**config.mk**
```make
export PLATFORM = asap7
export DESIGN_NAME = periph_bus_master_flat
export DESIGN_NICKNAME = d
export VERILOG_FILES = /design/src/rtl/periph_bus_master_pkg.sv /design/src/rtl/periph_bus_master_if.sv /design/src/rtl/periph_lane_unit.sv /design/src/rtl/periph_bus_master.sv /design/src/flat_wrapper.sv
export SDC_FILE = /design/constraint.sdc
export NUM_CORES = 1
export LEC_CHECK = 0
export BUFFER_PORTS_ARGS = -buffer_cell BUFx2_ASAP7_75t_R
export CORE_UTILIZATION = 56
export CORNER = TC
export DETAILED_ROUTE_END_ITERATION = 6
export GPL_ROUTABILITY_DRIVEN = 0
export GPL_TIMING_DRIVEN = 0
export MAX_ROUTING_LAYER = M5
export PLACE_DENSITY_LB_ADDON = 0.25
export SYNTH_ARGS = -nofsm -noshare
export SYNTH_HDL_FRONTEND = slang
export SYNTH_SLANG_ARGS = --single-unit
export TNS_END_PERCENT = 30
```
**constraint.sdc**
```tcl
# times in ps, capacitances in fF
create_clock -name clk -period 310 [get_ports clk]
set_clock_uncertainty 15 [all_clocks]
set_input_delay 0 -clock clk [delete_from_list [all_inputs] [get_ports clk]]
set_output_delay 0 -clock clk [all_outputs]
set_load 0.5 [all_outputs]
```
**src/rtl/periph_bus_master_pkg.sv**
```systemverilog
// periph_bus_master_pkg: shared size codes, prefix constants, FSM states and request check
package periph_bus_master_pkg;

    localparam logic [1:0] SZ_BYTE = 2'b00;
    localparam logic [1:0] SZ_HALF = 2'b01;
    localparam logic [1:0] SZ_WORD = 2'b10;

    localparam logic [2:0] PFX_RAM  = 3'b000;
    localparam logic [2:0] PFX_PWM1 = 3'b001;
    localparam logic [2:0] PFX_BTN  = 3'b010;

    typedef enum logic [1:0] {S_IDLE, S_RD, S_WR, S_RESP} state_t;

    // Reserved size, misaligned half/word, or a prefix with no peripheral behind it.
    function automatic logic req_bad(input logic [1:0] size, input logic [31:0] addr, input logic [7:0] mask);
        return (size == 2'b11) || (size == SZ_HALF && addr[0]) ||
               (size == SZ_WORD && addr[1:0] != 2'b00) || !mask[addr[31:29]];
    endfunction

endpackage

```
**src/rtl/periph_bus_master_if.sv**
```systemverilog
// periph_bus_master_if: request/response handshake plus word bus toward the peripheral manager
//   req_*  : load/store request from the memory stage (req_ready driven by the master)
//   resp_* : one-cycle response pulse
//   bus_*  : word address, write data/strobe out, read data in
interface periph_bus_master_if;
    logic        req_valid;
    logic        req_ready;
    logic        req_write;
    logic [1:0]  req_size;
    logic        req_signed;
    logic [31:0] req_addr;
    logic [31:0] req_wdata;
    logic        resp_valid;
    logic [31:0] resp_rdata;
    logic        resp_err;
    logic [31:0] bus_addr;
    logic [31:0] bus_data_out;
    logic        bus_write_enable;
    logic [31:0] bus_data_in;

    modport master (
        input  req_valid, req_write, req_size, req_signed, req_addr, req_wdata, bus_data_in,
        output req_ready, resp_valid, resp_rdata, resp_err, bus_addr, bus_data_out, bus_write_enable
    );

    modport slave (
        output req_valid, req_write, req_size, req_signed, req_addr, req_wdata, bus_data_in,
        input  req_ready, resp_valid, resp_rdata, resp_err, bus_addr, bus_data_out, bus_write_enable
    );
endinterface

```
**src/rtl/periph_lane_unit.sv**
```systemverilog
// periph_lane_unit: byte/half lane extraction for loads and lane merge for sub-word stores
//   word       : word read from the bus
//   offset     : byte offset addr[1:0]
//   size       : SZ_BYTE / SZ_HALF / SZ_WORD
//   sign_ext   : sign-extend the extracted lane
//   wdata      : right-aligned store data
//   load_val   : extended load result
//   store_word : word with the target lanes replaced by wdata
module periph_lane_unit
    import periph_bus_master_pkg::*;
(
    input  logic [31:0] word,
    input  logic [1:0]  offset,
    input  logic [1:0]  size,
    input  logic        sign_ext,
    input  logic [31:0] wdata,
    output logic [31:0] load_val,
    output logic [31:0] store_word
);
    logic [4:0]  bsh;
    logic [4:0]  hsh;
    logic [7:0]  b;
    logic [15:0] h;
    logic [31:0] bmask;
    logic [31:0] hmask;

    always_comb begin
        bsh = {offset, 3'b000};
        hsh = {offset[1], 4'b0000};
        b = word[bsh +: 8];
        h = word[hsh +: 16];
        bmask = 32'h0000_00ff << bsh;
        hmask = 32'h0000_ffff << hsh;
        load_val = size == SZ_BYTE ? {{24{sign_ext & b[7]}}, b} :
                   size == SZ_HALF ? {{16{sign_ext & h[15]}}, h} : word;
        store_word = size == SZ_BYTE ? (word & ~bmask) | ({24'd0, wdata[7:0]} << bsh) :
                     size == SZ_HALF ? (word & ~hmask) | ({16'd0, wdata[15:0]} << hsh) : wdata;
    end
endmodule

```
**src/rtl/periph_bus_master.sv**
```systemverilog
// periph_bus_master: turns single load/store requests into timed word-bus cycles with sub-word RMW
//   clk, rst_n : clock, asynchronous active-low reset
//   bus        : periph_bus_master_if.master (request, response and peripheral bus signals)
module periph_bus_master
    import periph_bus_master_pkg::*;
#(
    parameter int unsigned WAIT_CYCLES = 0,
    parameter logic [7:0]  MAPPED_MASK = ((8'd1 << PFX_PWM1) | (8'd1 << PFX_BTN)) & ~(8'd1 << PFX_RAM)
) (
    input logic clk,
    input logic rst_n,
    periph_bus_master_if.master bus
);
    localparam logic [2:0] WAIT_LAST = 3'(WAIT_CYCLES);

    state_t      state, state_d;
    logic [2:0]  cnt, cnt_d;
    logic        wr_q, sgn_q;
    logic [1:0]  size_q;
    logic [31:0] addr_q, wdata_q;
    logic        acc, bad, rd_last;
    logic [29:0] f_waddr;
    logic [31:0] load_val, store_word;
    logic        ready_d, rv_d, err_d, we_d;
    logic [31:0] rdata_d, baddr_d, dout_d;

    // Lanes operate straight on bus_data_in so the sample happens at the edge ending the last RD cycle.
    periph_lane_unit u_lane (
        .word       (bus.bus_data_in),
        .offset     (addr_q[1:0]),
        .size       (size_q),
        .sign_ext   (sgn_q),
        .wdata      (wdata_q),
        .load_val   (load_val),
        .store_word (store_word)
    );

    always_comb begin
        acc = bus.req_valid && bus.req_ready;
        bad = req_bad(bus.req_size, bus.req_addr, MAPPED_MASK);
        rd_last = state == S_RD && cnt == WAIT_LAST;
        // In IDLE the request fields are not latched yet, so the first bus cycle uses them directly.
        f_waddr = state == S_IDLE ? bus.req_addr[31:2] : addr_q[31:2];
        state_d = state;
        cnt_d = cnt;
        case (state)
            S_IDLE: begin
                if (acc) state_d = bad ? S_RESP : (bus.req_write && bus.req_size == SZ_WORD) ? S_WR : S_RD;
                cnt_d = '0;
            end
            S_RD: begin
                state_d = !rd_last ? S_RD : wr_q ? S_WR : S_RESP;
                cnt_d = cnt + 3'd1;
            end
            S_WR: state_d = S_RESP;
            default: state_d = S_IDLE;
        endcase
        // Outputs are registered from the next state so each appears in the cycle of its state.
        ready_d = state_d == S_IDLE;
        rv_d = state_d == S_RESP;
        err_d = acc && bad;
        we_d = state_d == S_WR;
        baddr_d = (state_d == S_RD || state_d == S_WR) ? {f_waddr, 2'b00} : '0;
        dout_d = state_d != S_WR ? '0 : state == S_IDLE ? bus.req_wdata : store_word;
        rdata_d = (rd_last && !wr_q) ? load_val : '0;
    end

    always_ff @(posedge clk or negedge rst_n) begin
        if (!rst_n) begin
            state <= S_IDLE;
            cnt <= '0;
            wr_q <= 1'b0;
            sgn_q <= 1'b0;
            size_q <= '0;
            addr_q <= '0;
            wdata_q <= '0;
            bus.req_ready <= 1'b1;
            bus.resp_valid <= 1'b0;
            bus.resp_rdata <= '0;
            bus.resp_err <= 1'b0;
            bus.bus_addr <= '0;
            bus.bus_data_out <= '0;
            bus.bus_write_enable <= 1'b0;
        end else begin
            state <= state_d;
            cnt <= cnt_d;
            if (acc) begin
                wr_q <= bus.req_write;
                sgn_q <= bus.req_signed;
                size_q <= bus.req_size;
                addr_q <= bus.req_addr;
                wdata_q <= bus.req_wdata;
            end
            bus.req_ready <= ready_d;
            bus.resp_valid <= rv_d;
            bus.resp_rdata <= rdata_d;
            bus.resp_err <= err_d;
            bus.bus_addr <= baddr_d;
            bus.bus_data_out <= dout_d;
            bus.bus_write_enable <= we_d;
        end
    end
endmodule
```
**src/flat_wrapper.sv**
```systemverilog
// flat-port wrapper written by rule: the top's interface ports become plain ports
module periph_bus_master_flat import periph_bus_master_pkg::*;
#(
    parameter int unsigned WAIT_CYCLES = 0,
    parameter logic [7:0]  MAPPED_MASK = ((8'd1 << PFX_PWM1) | (8'd1 << PFX_BTN)) & ~(8'd1 << PFX_RAM)
)
  (clk, rst_n, bus_req_valid, bus_req_write, bus_req_size, bus_req_signed, bus_req_addr, bus_req_wdata, bus_bus_data_in, bus_req_ready, bus_resp_valid, bus_resp_rdata, bus_resp_err, bus_bus_addr, bus_bus_data_out, bus_bus_write_enable);
  periph_bus_master_if bus_i ();
  input logic clk;
  input logic rst_n;
  input wire logic [$bits(bus_i.req_valid)-1:0] bus_req_valid;
  input wire logic [$bits(bus_i.req_write)-1:0] bus_req_write;
  input wire logic [$bits(bus_i.req_size)-1:0] bus_req_size;
  input wire logic [$bits(bus_i.req_signed)-1:0] bus_req_signed;
  input wire logic [$bits(bus_i.req_addr)-1:0] bus_req_addr;
  input wire logic [$bits(bus_i.req_wdata)-1:0] bus_req_wdata;
  input wire logic [$bits(bus_i.bus_data_in)-1:0] bus_bus_data_in;
  output wire logic [$bits(bus_i.req_ready)-1:0] bus_req_ready;
  output wire logic [$bits(bus_i.resp_valid)-1:0] bus_resp_valid;
  output wire logic [$bits(bus_i.resp_rdata)-1:0] bus_resp_rdata;
  output wire logic [$bits(bus_i.resp_err)-1:0] bus_resp_err;
  output wire logic [$bits(bus_i.bus_addr)-1:0] bus_bus_addr;
  output wire logic [$bits(bus_i.bus_data_out)-1:0] bus_bus_data_out;
  output wire logic [$bits(bus_i.bus_write_enable)-1:0] bus_bus_write_enable;
  assign bus_i.req_valid = bus_req_valid;
  assign bus_i.req_write = bus_req_write;
  assign bus_i.req_size = bus_req_size;
  assign bus_i.req_signed = bus_req_signed;
  assign bus_i.req_addr = bus_req_addr;
  assign bus_i.req_wdata = bus_req_wdata;
  assign bus_i.bus_data_in = bus_bus_data_in;
  assign bus_req_ready = bus_i.req_ready;
  assign bus_resp_valid = bus_i.resp_valid;
  assign bus_resp_rdata = bus_i.resp_rdata;
  assign bus_resp_err = bus_i.resp_err;
  assign bus_bus_addr = bus_i.bus_addr;
  assign bus_bus_data_out = bus_i.bus_data_out;
  assign bus_bus_write_enable = bus_i.bus_write_enable;
  periph_bus_master #(.WAIT_CYCLES(WAIT_CYCLES), .MAPPED_MASK(MAPPED_MASK)) u_core (.clk(clk), .rst_n(rst_n), .bus(bus_i));
endmodule
```
==> results of run 1 <==
power by group through the flow:
stage | clock (mW) | sequential (mW) | combinational (mW)
after floorplan | 0 | 1.08 | 1.33
after global placement | 0 | 1.10 | 1.69
after detailed placement | 0 | 1.10 | 1.71
after CTS | 0.556 | 1.08 | 1.81
after global routing | 0.580 | 1.11 | 2.06
final | 0.567 | 1.10 | 2.01
state kept, by name (all words and copies together), names as in the netlist, 2 cells and up:
register                 cells
u_core.state                 2
u_core.wdata_q              32
u_core.bus.bus_addr         30
u_core.bus.resp_rdata       32
u_core.addr_q               32
u_core.cnt                   3
u_core.bus.bus_data_out     32
u_core.size_q                2
cells by family (layout without fill, tap and decap cells):
family / count (synthesis) / in the layout / synth area share (%)
compound gates: 286 / 286 / 24.3
simple gates: 228 / 228 / 15.9
buf+inv: 191 / 890 / 8.31
flops: 171 / 171 / 51.3
other cells: 2 / 173 / 0.0692
xor+xnor: 1 / 1 / 0.127
worst max-delay path, cell delays in order (launching register included):
cell	delay [ps]
DFFASRHQNx1	74
BUFx6f	29
AND5x1	49
AND2x4	33
NOR3x1	32
BUFx6f	33
OA211x2	39
placed cells by master, fill, tap and decap left out, drive strengths merged:
cell       count
OA211         72
AO32           8
DFFASRHQN    171
AND5           1
AO211          2
AOI21          1
INV          134
BUF          751
NOR3           1
OAI22          9
AND2          68
OR3           13
AND4           2
OA21          42
AO21         111
XNOR2          1
CKINVDC        5
AO221         25
AND3          45
TIEHI        171
OAI21         16
NAND2         41
NOR2          49
OR4            2
TIELO          2
OR2            6
routing by layer:
metal | up-vias | global-route usage (%) | share of wire [%]
M7 | - | - | 0
M3 | 1748 | 34.1 | 51
M1 | 4501 | - | -
M6 | 0 | - | 0
M5 | 0 | 5.16 | 7.9
M2 | 6629 | 33.0 | 24
M4 | 386 | 5.05 | 17
layout make-up:
type	count	area (µm²)
Buffer	66	5.47
Clock buffer	18	3.57
Multi-Input combinational cell	515	51.1
Timing Repair Buffer	667	49.4
Tap cell	110	3.21
Tie cell	173	7.57
Sequential cell	171	64.8
Clock inverter	14	2.61
Fill cell	760	28.9
Inverter	125	5.50
path summary, 6_finish.rpt:
check / from / to / slack [ps] / depth (start not counted)
max: u_core.state[1] / u_core.bus.bus_addr[9] / -11 / 6
min: bus_req_addr[23] / u_core.addr_q[23] / 3 / 7
max reg2reg: u_core.state[1] / u_core.bus.bus_addr[9] / -11 / 6
min reg2reg: u_core.cnt[2] / u_core.cnt[2] / 53 / 1
max in group asynchronous: rst_n / u_core.wdata_q[31] / 73 / 8
min in group asynchronous: rst_n / u_core.wr_q / 10 / 6
what timing repair did:
item                                   4_1_cts  5_1_grt
setup buffers                                2        0
cloned                                       0        1
endpoints found under the hold margin      285       91
resized for setup                            3       16
setup endpoints to repair                   63       61
hold buffers                               280      182
==> impl_metrics.ini, run 1 <==
[power_and_ir_drop]
clkPwrFrac_pct = 15.4
p_leak_nw = 142
power_switching_share_pct = 40.4
internal-power_mw = 2.19
p_seq_share_pct = 29.9
power_density_nw_per_um2 = 19000
irDropWorstVdd_v = 0.00858
finalPower_mw = 3.68
comb_power_share_pct = 54.7
power_switching_mw = 1.49

[sta]
rsz0062_at_grt = yes
clock.fmax_ghz = 3.12
timing.final.ws_setup_ps = -11.0
finalCriticalPeriod_ps = 321
worst_slew_pin_slew_ps = 231
setup_viol = 64
final_hold_viol_count = 0
maxSlewViolCount = 0
period_share_pct = 104
slew_headroom_pct = 27.8
setup-tns-final_ps = -408
holdWs_ps = 2.82

[die]
io_pins = 203
start_util_pct = 56.9
fp.dieArea_um2 = 290
die_h_um = 17.0
rows = 55
die_w_um = 17.0
core_um2 = 222

[clocking]
cts_max_path_buffers = 2
cts_htree_levels = 4
clk_latency_ps = 88
numCtsBuffers = 17
clockRootBuffer = BUFx4
cts_tree = done
clock_sinks = 171
clk_pin_slew_ps = 23

[synth]
synth_area_leaders = DFFASRHQNx1 (51%), AO21x1 (7.7%), OA211x2 (6.6%), AND2x2 (4.6%), INVx1 (4.3%)
synth_flop_cell = DFFASRHQNx1
synth.distinct_cells = 29
synth_top_area_share_pct = 51.3
ys_seq_area_share_pct = 51.3
async_reset_ff_share_pct = 100
synth.avg_cell_area_um2 = 0.144
synthTopCellsByCount = DFFASRHQNx1 (171), INVx1 (125), AO21x1 (111)
synth_seq_cells = 171
syn-cell-area_um2 = 126
yosysTopAreaCell = DFFASRHQNx1
yosysWarnings = 1
synth.most_common_cell = DFFASRHQNx1
netlist_instances = 879

[worst_setup_path]
crit_type = reg -> reg
required_ps = 374
startpoint_type = flip-flop
cp-end-kind = flip-flop
crit_fanout = 10
arrival_ps = 385

[detailed_routing]
routed_wl_um = 4540
vias_per_cell = 7.14
drt_iter0_markers = 462
dr_wl_m4_um = 767
ant_nets = 0
drc = 0
dr_total_vias = 13300
wirelength_m2_um = 1090
wl_m3_um = 2320
dr.pass1.iters = 4
wl_per_cell_um = 2.44

[status]
status = finished with violations
violations = setup timing

[layout]
syn2layout_area_growth_pct = 52.8
final_util_pct = 87.0
stdcell_count = 1859
drive_gt1_share_pct = 54.8
fin_area_um2 = 193
n_antenna_cell = 0
final_nets = 1839

[placement]
dp_slack_ps = -1.62
portBuffers = 200
dp_cells = 1362
placed_cell_area_um2 = 153
dp_hpwl_um = 2470

[min_path]
hold_class = in -> reg

[flow_run]
cap_violations = 0

[global_routing]
grt_first_pass_wirelength_um = 5660
grt_overflow = 0
grt_max_degree = 74
grt_pass1_vias = 10700
track_usage_pct = 20.6
No activity file was read; power rests on OpenSTA's default activity.
==> inputs of run 2 (changes only) <==
CORE_UTILIZATION = 51   (was 56)
clock period = 295 ps   (was 310 ps; I/O delays follow)
==> run 2 against run 1 <==
  * The flow still finishes with violations (setup timing)
  * Cell count up 0.75%
  * Setup slack better by 0.75 ps
  * Core utilization down 7.7 points
  * Sequential power up 5%
  * Routed wire length down 7.6%
  * Critical path depth up 1
  * Sequential cell count unchanged
==> impl_metrics.ini, run 2 (synthesis gave the netlist of run 1 again) <==
[power_and_ir_drop]
p_leak_nw = 145
power_density_nw_per_um2 = 19900
irDropWorstVdd_v = 0.00709

[global_routing]
grt_pass1_vias = 10700
grt_max_degree = 61
track_usage_pct = 18.6
grt_overflow = 0
grt_first_pass_wirelength_um = 5710

[die]
core_um2 = 246
start_util_pct = 51.4
rows = 58
die_h_um = 17.7
die_w_um = 17.7
fp.dieArea_um2 = 315
io_pins = 203

[clocking]
clockRootBuffer = BUFx4
clk_pin_slew_ps = 21
clock_sinks = 171
numCtsBuffers = 17
cts_htree_levels = 4
clk_latency_ps = 89
cts_max_path_buffers = 2
cts_tree = done

[worst_setup_path]
required_ps = 359
arrival_ps = 369
r2r_setup_slack_ps = -10
crit_type = reg -> reg
reg2reg_depth = 7
cp-end-kind = flip-flop
crit_fanout = 10
startpoint_type = flip-flop

[sta]
timing.final.ws_setup_ps = -10.2
setup-tns-final_ps = -135
period_share_pct = 103
finalCriticalPeriod_ps = 305
worst_slew_pin_slew_ps = 275
final_hold_viol_count = 0
maxSlewViolCount = 0
rsz0062_at_grt = yes
slew_headroom_pct = 14.0
clock.fmax_ghz = 3.28
setup_viol = 30

[min_path]
hold_class = in -> reg
hold_path_depth = 7

[layout]
seq_area_um2 = 64.8
final_nets = 1847
fill_cells = 1070
final_common_cell = BUFx2
syn2layout_area_growth_pct = 54.3
final_util_pct = 79.3
multi_input_area_um2 = 51.6
layout_common_cells = BUFx2 (701), DFFASRHQNx1 (171), TIEHIx1 (171)
stdcell_count = 1873
n_antenna_cell = 0
drive_gt1_share_pct = 55.5

[detailed_routing]
vias_per_cell = 6.71
drc = 0
dr.pass1.iters = 4
ant_nets = 0
drt_iter0_markers = 328
wl_per_cell_um = 2.24
routed_wl_um = 4200
dr_total_vias = 12600

[status]
status = finished with violations
violations = setup timing

[placement]
dp_cells = 1368
portBuffers = 200
dp_hpwl_um = 2540

[flow_run]
cap_violations = 0
run 2: changes by cell type in the layout (fill, tap and decap cells not counted), moves of 2 or more:
| cell | previous run | this run |
|---|---|---|
| BUFx3 | 13 | 24 |
| BUFx2 | 709 | 701 |
| BUFx6f | 5 | 9 |
| NAND2x1 | 41 | 38 |
| NAND2x2 | 0 | 3 |
| BUFx4f | 3 | 1 |
| BUFx8 | 0 | 2 |
run 2: worst paths after layout:
| kind | start | to |
|---|---|---|
| max | u_core.addr_q[1] | u_core.bus.bus_data_out[27] |
| min | bus_req_addr[14] | u_core.addr_q[14] |
| max reg2reg | u_core.addr_q[1] | u_core.bus.bus_data_out[27] |
| min reg2reg | u_core.cnt[2] | u_core.cnt[2] |
| max in group asynchronous | rst_n | u_core.state[0] |
| min in group asynchronous | rst_n | u_core.bus.bus_addr[6] |
run 2: area by class of cell:
type,instances,share of cell area [%]
buffer,66,2.93
timing repair inverter,1,0.0224
multi-input combinational,515,26.4
tie,173,3.88
clock buffer,19,1.92
timing repair buffer,674,25.7
clock inverter,13,1.31
sequential,171,33.2
inverter,125,2.84
tap,116,1.73
run 2: worst max-delay path, cell delays in order (launching register included):
cell and delay (ps):
DFFASRHQNx1 75, BUFx3 37, NOR2x1 23, BUFx2 39, AND2x2 27, AO21x1 22
AO21x1 22, OA211x2 38
run 2: routing by layer:
layer / share of wire, % / wire [µm] / track usage (%)
M2: 29 / 1210 / 32.2
M3: 52 / 2190 / 30.0
M4: 14 / 606 / 3.65
M5: 4.6 / 193 / 4.06
M6: 0 / 0 / -
M7: 0 / 0 / -
run 2: metrics by stage:
step                      instance area (µm²)  hold slack, ps  worst slack [ps]  power [mW]
after global routing                      195          -0.575             -12.1        3.98
after detailed placement                  153            3.75             -21.0        2.95
final                                     195           0.975             -10.2        3.88
after floorplan                           134           -41.7              7.83        2.53
after CTS                                 181           -66.9             -12.0        3.68
after global placement                    152            11.0              -153        2.93
run 2: timing repair:
item	CTS	global route
pin swaps	1	4
endpoints found under the setup margin	86	86
setup buffers	5	5
cloned	2	3
endpoints found under the hold margin	278	88
hold buffers	284	174
run 2: power breakdown:
group	internal [mW]	switching, mW	total (mW)	leakage (nW)
logic	1.09	1.05	2.14	111
registers	0.976	0.171	1.15	27.0
clock network	0.294	0.308	0.602	7.51
==> inputs of run 3 (changes only) <==
PLACE_DENSITY = 0.89   (was unset)
PLACE_DENSITY_LB_ADDON = unset   (was 0.25)
==> run 3 against run 2 <==
  * The flow finishes with violations (hold timing, setup timing)
  * Clock-buffer cell count down 2
  * Worst hold slack worse by 6.6 ps
  * Global-route usage increased by 1.1 points
  * Routed wire length is 13% higher
==> impl_metrics.ini, run 3 (synthesis gave the netlist of run 1 again) <==
[status]
status = finished with violations
violations = hold timing, setup timing

[detailed_routing]
ant_nets = 0
drc = 0
dr.pass1.iters = 4
dr_total_vias = 13600
drt_iter0_markers = 441
wl_per_cell_um = 2.54
routed_wl_um = 4740
vias_per_cell = 7.26

[worst_setup_path]
crit_type = reg -> reg
reg2reg_depth = 6
crit_fanout = 10
startpoint_type = flip-flop
r2r_setup_slack_ps = -19
cp-end-kind = flip-flop
required_ps = 359
regToRegStartpoint = u_core.state[0]
arrival_ps = 378
r2r-end = u_core.bus.bus_data_out[25]

[die]
die_h_um = 17.7
start_util_pct = 51.4
core_um2 = 246
io_pins = 203
die_w_um = 17.7
rows = 58
fp.dieArea_um2 = 315

[placement]
portBuffers = 200
dp_slack_ps = -23.7
placed_cell_area_um2 = 153
dp_hpwl_um = 2520

[clocking]
cts_tree = done
cts_htree_levels = 4
numCtsBuffers = 17
clock_sinks = 171
clk_latency_ps = 89
clockRootBuffer = BUFx4
cts_max_path_buffers = 2
clk_pin_slew_ps = 19

[global_routing]
grt_first_pass_wirelength_um = 6020
grt_max_degree = 70
grt_pass1_vias = 10900
grt_overflow = 0
track_usage_pct = 19.8

[min_path]
hold_class = in -> async

[layout]
fill_cells = 780
n_antenna_cell = 0
syn2layout_area_growth_pct = 55.0
final_common_cell = BUFx2
layout_common_cells = BUFx2 (698), DFFASRHQNx1 (171), TIEHIx1 (171)
final_nets = 1842
fin_area_um2 = 196
drive_gt1_share_pct = 55.4

[sta]
timing.final.ws_setup_ps = -18.5
rsz0062_at_grt = yes
period_share_pct = 106
holdWs_ps = -5.59
setup_viol = 62
finalCriticalPeriod_ps = 314
slew_headroom_pct = 61.3
final_hold_viol_count = 2
worst_slew_pin_slew_ps = 124
maxSlewViolCount = 0
clock.fmax_ghz = 3.19

[power_and_ir_drop]
p_leak_nw = 145
irDropWorstVdd_v = 0.00802
power_density_nw_per_um2 = 20200
finalPower_mw = 3.97

[flow_run]
cap_violations = 0
## run 3: stage by stage
step           util, %  setup TNS, ps  hold WS, ps  std cells
2_1_floorplan        -              0        -41.7       1050
5_1_grt           79.7           -751       0.0814       1868
6_report          79.7           -529        -5.59       1868
3_3_place_gp      61.7          -3146         11.0       1366
3_5_place_dp      62.1           -897         9.82       1368
4_1_cts           74.1           -166        -67.7       1688
## run 3: how the worst max path moves through the flow
stage | startpoint | to | slack [ps] | cells past startpoint
5_1_grt | u_core.state[0] | u_core.bus.bus_data_out[25] | -21 | 6
3_3_place_gp | rst_n | u_core.bus.req_ready | -139 | 1
6_report | u_core.state[0] | u_core.bus.bus_data_out[25] | -19 | 6
3_5_place_dp | u_core.addr_q[1] | u_core.bus.bus_data_out[30] | -24 | 6
4_1_cts | u_core.state[1] | u_core.bus.bus_data_out[1] | -8 | 6
2_1_floorplan | u_core.addr_q[1] | u_core.bus.resp_rdata[21] | 8 | 6
## run 3: layer usage
layer	wire length (µm)	up-vias	GRT usage (%)	share of wire, %
M7	0	-	-	0
M6	0	0	-	0
M5	316	0	6.19	6.7
M4	767	357	4.65	16
M3	2470	1877	32.6	52
M2	1180	6820	30.9	25
M1	-	4507	-	-
## run 3: layout make-up
type	count	area [µm²]	area share, %
buffer	65	5.53	2.82
clock buffer	17	3.37	1.72
clock inverter	15	4.24	2.16
inverter	125	5.53	2.82
multi-input combinational	515	51.5	26.3
sequential	171	64.8	33.1
tap	116	3.38	1.73
tie	173	7.57	3.86
timing repair buffer	671	50.1	25.6
## run 3: critical path, stage by stage, from the launching register on
cell,delay [ps]
DFFASRHQNx1,71
NAND2x1,20
OR3x1,43
AO21x1,30
OA211x2,51
BUFx6f,30
OA211x2,37
## run 3: what timing repair did
| action | CTS | global route |
|---|---|---|
| hold buffers | 284 | 175 |
| pin swaps | 4 | 9 |
| hold endpoints to repair | 338 | 89 |
| gates cloned | 1 | 1 |
| setup endpoints to repair | 87 | 84 |
| setup buffers | 3 | 5 |
## run 3: report_power, final
group,switching [mW],total [mW],internal (mW),leakage [nW]
combinational,1.09,2.16,1.07,110
sequential,0.190,1.16,0.975,27.0
clock,0.353,0.640,0.287,8.05
total,1.63,3.97,2.33,145
